[src/rtl/flipflop_rr_if.sv]
// flipflop_rr_if: requester-side request/lock/data and grant bundle for flipflop_rr_ctrl
interface flipflop_rr_if #(parameter int NUM_REQ = 4, parameter int WIDTH = 8);
    localparam int IW = $clog2(NUM_REQ);
    logic [NUM_REQ-1:0] req, lock, gnt;
    logic [NUM_REQ*WIDTH-1:0] wdata;
    logic busy;
    logic [IW-1:0] last_owner;
    modport master(output req, lock, wdata, input gnt, busy, last_owner);
    modport slave(input req, lock, wdata, output gnt, busy, last_owner);
endinterface

[src/rtl/flipflop_rr_ctrl.sv]
// flipflop_rr_ctrl: round-robin write arbiter for an enable-less register, with locked bursts and clear
module flipflop_rr_ctrl #(
    parameter int NUM_REQ = 4,
    parameter int WIDTH = 8,
    parameter int MAX_HOLD = 4
) (
    input  logic clk,
    input  logic reset,
    input  logic clr,
    input  logic [WIDTH-1:0] qout,
    output logic [WIDTH-1:0] qin,
    flipflop_rr_if.slave bus
);
    localparam int IW = $clog2(NUM_REQ);
    localparam int HW = $clog2(MAX_HOLD + 1);
    typedef enum logic {IDLE, GRANT} state_t;
    state_t state, state_n;
    logic [IW-1:0] owner, owner_n, ptr, ptr_n, last_owner, last_n, nxt_ptr, scan_base, win, idx;
    logic [HW-1:0] hold, hold_n;
    logic [NUM_REQ-1:0] own_oh, scan_req;
    logic win_ok, cont, busy;
    assign busy = state == GRANT;
    assign own_oh = NUM_REQ'(1) << owner;
    assign nxt_ptr = (32'(owner) == NUM_REQ - 1) ? '0 : owner + 1'b1;
    assign cont = bus.lock[owner] & bus.req[owner] & (32'(hold) < MAX_HOLD - 1);
    assign bus.busy = busy;
    assign bus.gnt = busy ? own_oh : '0;
    assign bus.last_owner = last_owner;
    // the register has no enable, so it is fed its own output whenever nothing is written
    assign qin = (reset | clr) ? '0 : busy ? bus.wdata[owner*WIDTH +: WIDTH] : qout;
    always_comb begin
        scan_base = busy ? nxt_ptr : ptr;
        scan_req = busy ? bus.req & ~own_oh : bus.req;
        win = '0;
        win_ok = 1'b0;
        idx = '0;
        for (int i = NUM_REQ - 1; i >= 0; i--) begin
            idx = IW'((32'(scan_base) + 32'(i)) % NUM_REQ);
            if (scan_req[idx]) begin
                win = idx;
                win_ok = 1'b1;
            end
        end
    end
    always_comb begin
        state_n = state;
        owner_n = owner;
        ptr_n = ptr;
        hold_n = hold;
        last_n = last_owner;
        if (clr) begin
            state_n = IDLE;
            hold_n = '0;
        end else if (!busy) begin
            state_n = win_ok ? GRANT : IDLE;
            owner_n = win_ok ? win : owner;
        end else begin
            last_n = owner;
            if (cont) begin
                hold_n = hold + 1'b1;
            end else begin
                ptr_n = nxt_ptr;
                hold_n = '0;
                state_n = win_ok ? GRANT : IDLE;
                owner_n = win_ok ? win : owner;
            end
        end
    end
    always_ff @(posedge clk) begin
        if (reset) begin
            state <= IDLE;
            owner <= '0;
            ptr <= '0;
            hold <= '0;
            last_owner <= '0;
        end else begin
            state <= state_n;
            owner <= owner_n;
            ptr <= ptr_n;
            hold <= hold_n;
            last_owner <= last_n;
        end
    end
endmodule

[src/flat_wrapper.sv]
// flat-port wrapper written by rule: the top's interface ports become plain ports
module flipflop_rr_ctrl_flat 
#(
    parameter int NUM_REQ = 4,
    parameter int WIDTH = 8,
    parameter int MAX_HOLD = 4
)
  (clk, reset, clr, qout, qin, bus_req, bus_lock, bus_wdata, bus_gnt, bus_busy, bus_last_owner);
  flipflop_rr_if #(.NUM_REQ(NUM_REQ), .WIDTH(WIDTH)) bus_i ();
  input  logic clk;
  input  logic reset;
  input  logic clr;
  input  logic [WIDTH-1:0] qout;
  output logic [WIDTH-1:0] qin;
  input wire logic [$bits(bus_i.req)-1:0] bus_req;
  input wire logic [$bits(bus_i.lock)-1:0] bus_lock;
  input wire logic [$bits(bus_i.wdata)-1:0] bus_wdata;
  output wire logic [$bits(bus_i.gnt)-1:0] bus_gnt;
  output wire logic [$bits(bus_i.busy)-1:0] bus_busy;
  output wire logic [$bits(bus_i.last_owner)-1:0] bus_last_owner;
  assign bus_i.req = bus_req;
  assign bus_i.lock = bus_lock;
  assign bus_i.wdata = bus_wdata;
  assign bus_gnt = bus_i.gnt;
  assign bus_busy = bus_i.busy;
  assign bus_last_owner = bus_i.last_owner;
  flipflop_rr_ctrl #(.NUM_REQ(NUM_REQ), .WIDTH(WIDTH), .MAX_HOLD(MAX_HOLD)) u_core (.clk(clk), .reset(reset), .clr(clr), .qout(qout), .qin(qin), .bus(bus_i));
endmodule
[config.mk]
export PLATFORM = asap7
export DESIGN_NAME = flipflop_rr_ctrl_flat
export DESIGN_NICKNAME = d
export VERILOG_FILES = /design/src/rtl/flipflop_rr_if.sv /design/src/rtl/flipflop_rr_ctrl.sv /design/src/flat_wrapper.sv
export SDC_FILE = /design/constraint.sdc
export NUM_CORES = 1
export LEC_CHECK = 0
export ABC_CLOCK_PERIOD_IN_PS = 750
export BUFFER_PORTS_ARGS = -buffer_cell BUFx4_ASAP7_75t_R
export CAP_MARGIN = 20
export CORE_ASPECT_RATIO = 1.1
export CORE_MARGIN = 1
export CORE_UTILIZATION = 50
export CORNER = WC
export CTS_CLUSTER_DIAMETER = 5
export DETAILED_ROUTE_END_ITERATION = 10
export GPL_ROUTABILITY_DRIVEN = 1
export PLACE_DENSITY = 0.84
export RECOVER_POWER = 50
export SYNTH_ARGS = -nofsm -noshare
export SYNTH_HDL_FRONTEND = slang
export SYNTH_SLANG_ARGS = --single-unit
[constraint.sdc]
# times in ps, capacitances in fF
create_clock -name clk -period 750 [get_ports clk]
set_input_delay 0 -clock clk [delete_from_list [all_inputs] [get_ports clk]]
set_output_delay 0 -clock clk [all_outputs]
set_load 10 [all_outputs]
== Yosys cells after proc, flatten, opt, wreduce, memory -nomap -nowiden ==
Cells that the tools add are included.
Storage, ports and cells
  input port bits: 51
  flip-flop bits (word level): 10
  word-level logic and storage cells: 64
Operators by class
  muxes and demuxes: 33
  reduce and logical (&&, ||, !) cells: 4
  magnitude comparators: 6
  equality and inequality tests: 2
  shifts and indexed selects: 2
  add/sub/neg operators: 5
  bitwise logic cells: 7
Operator list (count)
  indexed part select 32 x 6 -> 8 bit: 1
  2-to-1 mux 2 bit: 9
  2-to-1 mux 8 bit: 2
  less-than comparator 2 x 3 -> 1 bit (second input constant): 5
  2-to-1 mux 1 bit: 13
  binary-select mux 1 bit (select 2 bit): 6
  2-to-1 mux 4 bit: 2
  adder 2 x 1 -> 2 bit (second input constant): 2
  adder 2 bit (second input constant): 2
  bitwise AND 4 bit: 1
  NOT 4 bit: 1
  AND reduction 2 bit: 2
  left shift 1 x 2 -> 4 bit (first input constant): 1
  adder 3 x 1 -> 3 bit (second input constant): 1
  less-than comparator 3 x 2 -> 1 bit (second input constant): 1
  2-to-1 mux 3 bit: 1
  AND reduction 3 bit: 1
  bitwise AND 1 bit: 2
  == test 2 bit (second input constant): 1
  != test 2 bit (second input constant): 1
  NOT 1 bit: 2
  OR reduction 2 bit: 1
  OR 1 bit: 1

== Logic depth before layout (Yosys ltp) ==
Gate-level depths: netlist (run 1).
  depth in word-level cells: 13
  mapped depth: 8

== Worst setup path before layout (run 1) ==
Ideal clock, no wire load.
  path type: reg-to-reg
  from: reg u_core.owner[0]
  to: reg u_core.owner[1]
  setup time: 29.4 ps
  clock period less this slack: 415.3 ps
  cell stages (with the launch flop): 8
  path buffers: 0
  setup slack: 334.7 ps
  data arrival time: 385.9 ps
  data required time: 720.6 ps
  cells stage by stage: DFFHQNx1 > OR2x2 > NAND2x1 > AOI21x1 > AND4x2 > OR2x6 > AO21x1 > AND3x2
On the way
  longest elaborated chain between the ends: 13
  elaborated cells between the ends (all ways): 38
  those cells by class: add/sub: 4; eq/ne: 2; shift: 1; mux: 26; bitwise: 4; reduce/logical: 1
RTL lines
  start: declaration: line flipflop_rr_ctrl.sv:18  | logic [IW-1:0] owner, owner_n, ptr, ptr_n, last_owner, last_n, nxt_ptr, scan_base, win, idx;
  start signal: assignment: line flipflop_rr_ctrl.sv:78  | owner <= owner_n;
  adder 2 x 1 -> 2 bit, or another cell as far along: line flipflop_rr_ctrl.sv:24  | assign nxt_ptr = (32'(owner) == NUM_REQ - 1) ? '0 : owner + 1'b1;
  2-to-1 mux 2 bit or NOT 4 bit (tied branches): line flipflop_rr_ctrl.sv:24, flipflop_rr_ctrl.sv:33
  2-to-1 mux 2 bit or bitwise AND 4 bit (tied branches): line flipflop_rr_ctrl.sv:32, flipflop_rr_ctrl.sv:33
  adder 2 bit or 2-to-1 mux 4 bit (tied branches): line flipflop_rr_ctrl.sv:38, flipflop_rr_ctrl.sv:33
  binary-select mux 1 bit (select 2 bit): line flipflop_rr_ctrl.sv:39  | if (scan_req[idx]) begin
  2-to-1 mux 1 bit (implied by the code): line flipflop_rr_ctrl.sv:39
  2-to-1 mux 2 bit or 2-to-1 mux 1 bit (tied branches) (4 in series): line flipflop_rr_ctrl.sv:39
  2-to-1 mux 2 bit: line flipflop_rr_ctrl.sv:56, flipflop_rr_ctrl.sv:65
  2-to-1 mux 2 bit: line flipflop_rr_ctrl.sv:59  | if (cont) begin
  2-to-1 mux 2 bit: line flipflop_rr_ctrl.sv:54  | end else if (!busy) begin
Parallel ways exist; a longest one is shown, timed or not. The select of a mux whose other input is x is not followed.
A chain may end at the register's enable or synchronous reset.

== Final worst setup path (run 1) ==
  from: reg u_core.owner[1]
  to: out qin[1]
On the way
  longest elaborated chain between the ends: 3
RTL lines
  indexed part select 32 x 6 -> 8 bit: line flipflop_rr_ctrl.sv:30  | assign qin = (reset | clr) ? '0 : busy ? bus.wdata[owner*WIDTH +: WIDTH] : qout;
  2-to-1 mux 8 bit (2 in series): line flipflop_rr_ctrl.sv:30
  end: declaration: line flat_wrapper.sv:14  | output logic [WIDTH-1:0] qin;
Every way passes these cells.

==> flow_summary.ini, run 1 <==
[die]
rows = 22
core-area_sq_um = 33.36
fp.dieArea_sq_um = 63.53
initial_core_util = 0.5341
ios = 66
die_x_microns = 7.691
die_h_microns = 8.260

[clocking]
path_clk_slew_ps = 27
cts_buffer_depth = 2
htree_levels = 1
cts-root-buf = BUFx2
clock_latency_ps = 56
post_cts_resize_count = 0
postCtsSetupBuffers = 0
cts_tree = done
holdBufCountCts = 0
cts_sinks = 9
cts_inserted_buffers = 3

[sta]
rsz0062_at_grt = no
period_share = 0.8454
hold_violations = 0
relSlewSlack = 0.2625
final.setup_skew_ps = 3.218
fin_ws_ps = 116.0
finalSetupViolations = 0
post-route-min-period_ps = 634.0
whs_ps = 15.04
fmax_mhz = 1577
finalSetupTns_ps = 0
slew_violations = 0
worst_slew_pin_slew_ps = 236.0

[finish]
area_delta_synth_final_pct = 35.60
multi_input_area_sq_um = 12.98
drive_gt1_frac = 0.6204
diodes = 0
seqCellArea_sq_um = 2.624
final_nets = 268
fillCellCount = 192
fin_cells = 260

[setup_path]
r2r_start = u_core.owner[1]
crit_path_max_incr_delay_ps = 179
crit_arrival_ps = 634
cp_data_required_time_ps = 750
cp_num_buf_inv = 2
r2r-end = u_core.owner[0]
path_class = flop to output pin
crit_fanout = 21
cp_cell_sequence = INVx1 -> AND2x2 -> AO222x2 -> OR2x2 -> OA211x2 -> BUFx4
critPathCaptureType = output pin
r2r_slack_ps = 161
ff2ff_path_depth = 7
critPathTopFamily = flip-flops
cp_slowest_cell = DFFHQNx1
cp-start-kind = flop

[yosys]
syn_inst = 167
ys_seq_elements = 9
synth_area_sq_um = 17.82
ys.flop_type = DFFHQNx1
ys_types = 30
postSynthNetCount = 218
yosysSeqAreaShare = 0.1473
async_flop_share = 0
yosys_warnings = 1
synth.avg_cell_area_sq_um = 0.1067

[grt]
grt_max_degree = 22
grt_pass1_wl_microns = 746
gr-total-overflow = 0
grt_pass1_vias = 1683
grt.total_usage = 0.08883

[place]
gp_congestion = 0.4911
place_ws_ps = 210.2
place_hpwl_microns = 376.3
numPortBuffers = 65
post-place-cells = 256

[run]
drv_cap = 0

[power_and_ir_drop]
max-vdd-ir-drop_v = 0.002065
pwr_density_cell_mw_per_mm2 = 2319
p_total_w = 0.00005602
power.leakage_nw = 321.0

[detailed_routing]
ant_nets = 0
routed-wl-m3_microns = 217
first_iter_violations = 19
routed-via-count = 1738
wl_per_cell_microns = 1.762
via_per_inst = 6.685
drc_errors = 0
wl_m4_microns = 48
m2_length_microns = 168
routed_wl_microns = 458
first_pass_iters = 4

[min_path]
holdPathEnd = u_core.owner[1]
min_delay_path_depth = 3
hold_path.class = input port to flop
hold_start = reset

[status]
status = finished, final reports clean
-- stage by stage --
| step | cell area, sq um | utilization |
|---|---|---|
| global placement | 24.10 | 0.7225 |
| finish | 24.16 | 0.7242 |
| CTS | 24.39 | 0.7312 |
| floorplan | 17.82 | - |
| global route | 24.16 | 0.7242 |
| detailed placement | 24.10 | 0.7225 |
-- worst register-to-register path, stage by stage (launching register included) --
cell and delay [ps]:
DFFHQNx1 179, INVx1 118, AO21x1 57, AO22x1 55, AO21x1 49, OR2x6 47
AND3x1 27, OR3x2 53
-- cell type report --
class,count,share of cell area
clock buffers,4,0.01207
inverters,9,0.01690
flip-flops and latches,9,0.1086
well taps,44,0.05311
repair buffers,67,0.2722
multi-input cells,127,0.5371
-- per-layer routing --
| metal | share of wire | global-route usage | vias up |
|---|---|---|---|
| M7 | 0 | 0 | - |
| M6 | 0 | 0 | 0 |
| M5 | 0.050 | 0.02665 | 0 |
| M4 | 0.10 | 0.02760 | 31 |
| M3 | 0.47 | 0.1853 | 137 |
| M2 | 0.37 | 0.1883 | 880 |
| M1 | - | - | 690 |
-- cell families (layout without fill, tap and decap cells) --
kind of cell	count (synthesis)	count (layout)	synth area share
DFF	9	9	0.1473
buffers and inverters	31	80	0.1236
and+or+nand+nor	72	72	0.3699
xor gates and xnor gates	1	1	0.009002
AOI/OAI and AO/OA	54	54	0.3502
-- power by group --
| group | internal, W | switching [W] | total (W) |
|---|---|---|---|
| clock network | 0.00000419 | 0.00000376 | 0.00000795 |
| logic | 0.0000183 | 0.0000147 | 0.0000333 |
| registers | 0.0000123 | 0.00000241 | 0.0000148 |
-- worst max-delay path by stage --
stage / startpoint / to / slack, ps / depth (start not counted)
floorplan: u_core.owner[0] / u_core.owner[1] / 335 / 7
global placement: u_core.owner[1] / u_core.owner[1] / 220 / 7
detailed placement: u_core.owner[1] / u_core.owner[1] / 210 / 7
CTS: u_core.owner[1] / qin[1] / 154 / 6
global route: u_core.owner[1] / qin[1] / 89 / 6
finish: u_core.owner[1] / qin[1] / 116 / 6
-- flip-flops by register name, summed over array words and instances (netlist names) --
| name | cells |
|---|---|
| u_core.ptr | 2 |
| u_core.hold | 2 |
| u_core.owner | 2 |
| u_core.bus.last_owner | 2 |
| u_core.bus.busy | 1 |
-- cell usage in the layout (no fill, tap or decap) --
master / Yosys / layout
NOR2x1: 5 / 5
BUFx2: 18 / 13
AOI211x1: 1 / 1
AND4x2: 1 / 1
NOR3x1: 1 / 1
AO22x1: 4 / 5
AND2x2: 21 / 21
AO222x2: 4 / 4
OR2x2: 9 / 9
OR2x6: 1 / 1
AO21x1: 15 / 15
INVx1: 7 / 8
AOI21x1: 2 / 2
AOI22x1: 2 / 2
OR4x1: 4 / 4
XOR2x2: 1 / 1
AND3x1: 8 / 8
OR3x2: 1 / 1
OA211x2: 19 / 19
NAND2x1: 12 / 12
OA21x2: 4 / 4
AND3x2: 1 / 1
OR3x1: 7 / 7
BUFx4: 0 / 58
DFFHQNx1: 9 / 9
AND4x1: 1 / 1
OAI21x1: 2 / 2
INVx2: 2 / 1
-- Yosys cell counts (2+ instances only) --
| library cell | n | area, sq um |
|---|---|---|
| AND3x1 | 8 | 0.6998 |
| OAI21x1 | 2 | 0.2333 |
| AO22x1 | 4 | 0.5249 |
| OR4x1 | 4 | 0.4082 |
| OR2x2 | 9 | 0.7873 |
| OR3x1 | 7 | 0.6124 |
| AOI22x1 | 2 | 0.2916 |
| BUFx6f | 2 | 0.2916 |
| INVx2 | 2 | 0.1166 |
| DFFHQNx1 | 9 | 2.624 |
| OA21x2 | 4 | 0.4082 |
| OA211x2 | 19 | 2.216 |
| AO222x2 | 4 | 0.6998 |
| AO21x1 | 15 | 1.312 |
| AND2x2 | 21 | 1.837 |
| BUFx2 | 18 | 1.312 |
| AOI21x1 | 2 | 0.2333 |
| BUFx3 | 2 | 0.1750 |
| INVx1 | 7 | 0.3062 |
| NOR2x1 | 5 | 0.4374 |
| NAND2x1 | 12 | 1.050 |
(Power assumes the default switching activity.)
==> run 2: changes to the inputs <==
--- a/config.mk
+++ b/config.mk
@@ -5,17 +5,17 @@
 export SDC_FILE = /design/constraint.sdc
 export NUM_CORES = 1
 export LEC_CHECK = 0
-export ABC_CLOCK_PERIOD_IN_PS = 750
+export ABC_CLOCK_PERIOD_IN_PS = 650
 export BUFFER_PORTS_ARGS = -buffer_cell BUFx4_ASAP7_75t_R
 export CAP_MARGIN = 20
 export CORE_ASPECT_RATIO = 1.1
 export CORE_MARGIN = 1
-export CORE_UTILIZATION = 50
+export CORE_UTILIZATION = 48
 export CORNER = WC
 export CTS_CLUSTER_DIAMETER = 5
 export DETAILED_ROUTE_END_ITERATION = 10
 export GPL_ROUTABILITY_DRIVEN = 1
-export PLACE_DENSITY = 0.84
+export PLACE_DENSITY = 0.82
 export RECOVER_POWER = 50
 export SYNTH_ARGS = -nofsm -noshare
 export SYNTH_HDL_FRONTEND = slang
==> constraint.sdc (replaced) <==
# times in ps, capacitances in fF
create_clock -name clk -period 650 [get_ports clk]
set_input_delay 0 -clock clk [delete_from_list [all_inputs] [get_ports clk]]
set_output_delay 0 -clock clk [all_outputs]
set_load 10 [all_outputs]
==> run 2 against run 1 <==
  * Sequential power rose by 13%
  * Combinational power rose by 16%
  * Critical path type unchanged
  * Cell area rose by 0.54%
  * Highest routed layer unchanged
==> flow_summary.ini, run 2 (synthesis gave the netlist of run 1 again) <==
[status]
status = finished, final reports clean

[clocking]
postCtsSetupBuffers = 0
cts_tree = done
path_clk_slew_ps = 29
htree_levels = 1
cts_buffer_depth = 2
post_cts_resize_count = 0
clock_latency_ps = 57
cts_inserted_buffers = 3
cts_sinks = 9
cts-root-buf = BUFx2
holdBufCountCts = 0

[setup_path]
crit_path_max_incr_delay_ps = 170
crit_arrival_ps = 579
cp-start-kind = flop
cp_slowest_cell = DFFHQNx1
path_class = flop to output pin
cp_cell_sequence = INVx2 -> AND2x2 -> AO222x2 -> OR2x2 -> OA211x2 -> BUFx4
cp_data_required_time_ps = 650
critPathCaptureType = output pin
crit_fanout = 19

[detailed_routing]
via_per_inst = 6.586
wl_per_cell_microns = 1.734
routed-via-count = 1732
ant_nets = 0
first_iter_violations = 37
routed_wl_microns = 456
drc_errors = 0
first_pass_iters = 3

[sta]
relSlewSlack = 0.3319
slew_violations = 0
finalSetupTns_ps = 0
post-route-min-period_ps = 579.1
final.setup_skew_ps = 4.267
finalSetupViolations = 0
period_share = 0.8909
rsz0062_at_grt = no
hold_violations = 0
whs_ps = 13.72
fmax_mhz = 1727
worst_slew_pin_slew_ps = 213.8

[power_and_ir_drop]
power.leakage_nw = 321.9
max-vdd-ir-drop_v = 0.002097
pwr_density_cell_mw_per_mm2 = 2665

[finish]
final_area_sq_um = 24.29
utilization = 0.6770
final_nets = 269
drive_gt1_frac = 0.6221
fillCellCount = 226
diodes = 0
final_cell_mix = BUFx4 (58), AND2x2 (21), OA211x2 (19)
multi_input_area_sq_um = 12.98
fin_cells = 263
mostFrequentLayoutCell = BUFx4
area_delta_synth_final_pct = 36.33
seqCellArea_sq_um = 2.624

[die]
ios = 66
fp.dieArea_sq_um = 65.50
die_x_microns = 7.808
initial_core_util = 0.4966
rows = 23
die_h_microns = 8.389
core-area_sq_um = 35.88

[grt]
grt_pass1_wl_microns = 746
grt.total_usage = 0.08740
gr-total-overflow = 0
grt_pass1_vias = 1649
grt_max_degree = 20

[place]
place_hpwl_microns = 380.9
placed_cell_area_sq_um = 24.23
post-place-cells = 259
numPortBuffers = 65
gp_congestion = 0.5088

[run]
drv_cap = 0

[min_path]
hold_path.class = input port to flop
-- run 2: layer usage --
layer,global-route usage,vias up,part of all wire,wire length (microns)
M1,-,692,-,-
M2,0.1942,900,0.35,160
M3,0.1794,113,0.46,210
M4,0.02846,27,0.14,62
M5,0.02196,0,0.050,23
M6,0,0,0,0
M7,0,-,0,0
-- run 2: cell type report --
| cell class | instances | area share |
|---|---|---|
| Clock buffer | 4 | 0.01200 |
| Inverter | 9 | 0.01681 |
| Multi-Input combinational cell | 127 | 0.5342 |
| Sequential cell | 9 | 0.1080 |
| Tap cell | 46 | 0.05522 |
| Timing Repair Buffer | 68 | 0.2737 |
-- run 2: final timing paths --
path | from | endpoint | slack [ps] | cells past startpoint
setup / recovery | u_core.owner[1] | qin[1] | 71 | 6
hold / removal | reset | u_core.owner[1] | 14 | 3
setup reg to reg | u_core.owner[0] | u_core.owner[1] | 114 | 7
hold reg to reg | u_core.bus.last_owner[0] | u_core.bus.last_owner[0] | 114 | 2
-- run 2: through the flow --
step	setup slack, ps	power [W]
final	70.90	0.00006473
after global placement	133.9	0.00005606
after floorplan	234.7	0.00004718
after global routing	50.10	0.00006690
after CTS	68.86	0.00006537
after detailed placement	127.2	0.00005640
-- run 2: worst max-delay path: cells and delay by family, from the launching register on --
kind            cells  cell delay [ps]
simple gates        2               95
buf+inv             2              136
flops               1              170
compound gates      2              118
-- run 2: where the power goes --
| part | total, W | switching (W) | leakage [nW] | internal [W] |
|---|---|---|---|---|
| sequential | 0.0000167 | 0.00000250 | 23.9 | 0.0000142 |
| clock | 0.00000927 | 0.00000443 | 3.77 | 0.00000484 |
| combinational | 0.0000387 | 0.0000172 | 294 | 0.0000212 |
==> run 3: changes to the inputs <==
--- a/config.mk
+++ b/config.mk
@@ -10,12 +10,12 @@
 export CAP_MARGIN = 20
 export CORE_ASPECT_RATIO = 1.1
 export CORE_MARGIN = 1
-export CORE_UTILIZATION = 48
+export CORE_UTILIZATION = 45
 export CORNER = WC
 export CTS_CLUSTER_DIAMETER = 5
 export DETAILED_ROUTE_END_ITERATION = 10
 export GPL_ROUTABILITY_DRIVEN = 1
-export PLACE_DENSITY = 0.82
+export PLACE_DENSITY = 0.77
 export RECOVER_POWER = 50
 export SYNTH_ARGS = -nofsm -noshare
 export SYNTH_HDL_FRONTEND = slang
==> run 3 against run 2 <==
  * Critical path depth did not move
  * Combinational power barely moved
  * Global-route usage is 0.13 points lower
  * Power is 0.12% higher
  * Core utilization shrank 4.4 points
  * Count of clock-buffer cells in the layout stayed put
  * Hold slack improved by 1.9 ps
  * First-iteration DRC count decreased by 27%
==> flow_summary.ini, run 3 (synthesis gave the netlist of run 1 again) <==
[setup_path]
critPathLaunch = u_core.owner[1]
cp_num_buf_inv = 2
r2r_start = u_core.owner[0]
r2r_slack_ps = 112
ff2ff_path_depth = 7
crit_arrival_ps = 572
crit_path_max_incr_delay_ps = 165
cp_cell_sequence = INVx2 -> AND2x2 -> AO222x2 -> OR2x2 -> OA211x2 -> BUFx4
critPathTopFamily = flip-flops
cp-start-kind = flop
cp_slowest_cell = DFFHQNx1
cp_data_required_time_ps = 650
critPathCaptureType = output pin
path_class = flop to output pin
crit_fanout = 19
r2r-end = u_core.owner[1]
path_depth = 6

[finish]
fillCellCount = 256
mostFrequentLayoutCell = BUFx4
area_delta_synth_final_pct = 36.66
utilization = 0.6326
final_nets = 269
diodes = 0
drive_gt1_frac = 0.6221
final_cell_mix = BUFx4 (58), AND2x2 (21), OA211x2 (19)

[power_and_ir_drop]
p_clk_frac = 0.143
pwr_density_cell_mw_per_mm2 = 2662
power.leakage_nw = 321.9
p_sw_w = 0.00002421
max-vdd-ir-drop_v = 0.0005292
switching_share = 0.3735
power.internal_w = 0.00004028
combPwrFrac = 0.599
p_seq_frac = 0.258

[die]
rows = 24
ios = 66
core-area_sq_um = 38.49
die_h_microns = 8.599
initial_core_util = 0.4629
die_x_microns = 7.999
fp.dieArea_sq_um = 68.78

[grt]
grt.total_usage = 0.08609
grt_max_degree = 20
grt_pass1_vias = 1698
grt_pass1_wl_microns = 774
gr-total-overflow = 0

[detailed_routing]
first_iter_violations = 27
drc_errors = 0
via_per_inst = 6.555
routed-via-count = 1737
routed_wl_microns = 470
first_pass_iters = 4
wl_per_cell_microns = 1.774
ant_nets = 0

[clocking]
cts_tree = done
cts-root-buf = BUFx2
postCtsSetupBuffers = 0
clock_latency_ps = 57
cts_buffer_depth = 2
holdBufCountCts = 0
htree_levels = 1
cts_inserted_buffers = 3
post_cts_resize_count = 0
path_clk_slew_ps = 27
cts_sinks = 9

[min_path]
min_delay_path_depth = 3
hold_path.class = input port to flop
hold_start = reset
holdPathEnd = u_core.owner[1]

[place]
gp_congestion = 0.5277
place_hpwl_microns = 392.8
numPortBuffers = 65

[sta]
hold_violations = 0
period_share = 0.8802
relSlewSlack = 0.3613
rsz0062_at_grt = no
final.setup_skew_ps = 3.676
finalSetupTns_ps = 0
slew_violations = 0
post-route-min-period_ps = 572.1
worst_slew_pin_slew_ps = 204.4
finalSetupViolations = 0
whs_ps = 15.61
fmax_mhz = 1748

[run]
drv_cap = 0

[status]
status = finished, final reports clean
-- run 3: layer usage --
layer	vias to the layer above	routed length, microns	GRT usage
M7	-	0	0
M6	0	0	0
M5	0	28	0.03378
M4	30	44	0.02426
M3	116	223	0.1757
M2	899	173	0.1820
M1	692	-	-
-- run 3: worst max path at each step --
stage                                 end
after global placement    u_core.owner[1]
after floorplan           u_core.owner[1]
after global routing               qin[1]
final                              qin[5]
after CTS                          qin[5]
after detailed placement  u_core.owner[0]
-- run 3: final cells by class --
type,count,area [sq um],area share
Multi-Input combinational cell,127,12.98,0.5329
Sequential cell,9,2.624,0.1078
Clock buffer,4,0.2916,0.01198
Inverter,9,0.4082,0.01677
Timing Repair Buffer,68,6.648,0.2731
Tap cell,48,1.400,0.05749
-- run 3: tightest hold or removal path, cell delays in order --
cell and delay [ps]:
BUFx4 28, INVx1 29, AND3x2 36
-- run 3: power groups by stage --
| stage | registers [W] | logic, W | clock network (W) |
|---|---|---|---|
| after floorplan | 0.0000155 | 0.0000317 | 0 |
| after global placement | 0.0000172 | 0.0000389 | 0 |
| after detailed placement | 0.0000172 | 0.0000393 | 0 |
| after CTS | 0.0000168 | 0.0000394 | 0.00000929 |
| after global routing | 0.0000169 | 0.0000403 | 0.00000971 |
| final | 0.0000167 | 0.0000388 | 0.00000930 |
-- run 3: stage by stage --
stage	total power (W)	instance area (sq um)	std cells	setup slack (ps)
finish	0.00006481	24.35	265	77.87
global route	0.00006689	24.35	265	50.89
CTS	0.00006544	24.58	265	73.43
detailed placement	0.00005652	24.29	261	132.2
global placement	0.00005611	24.29	261	141.3
floorplan	0.00004718	17.82	167	234.7
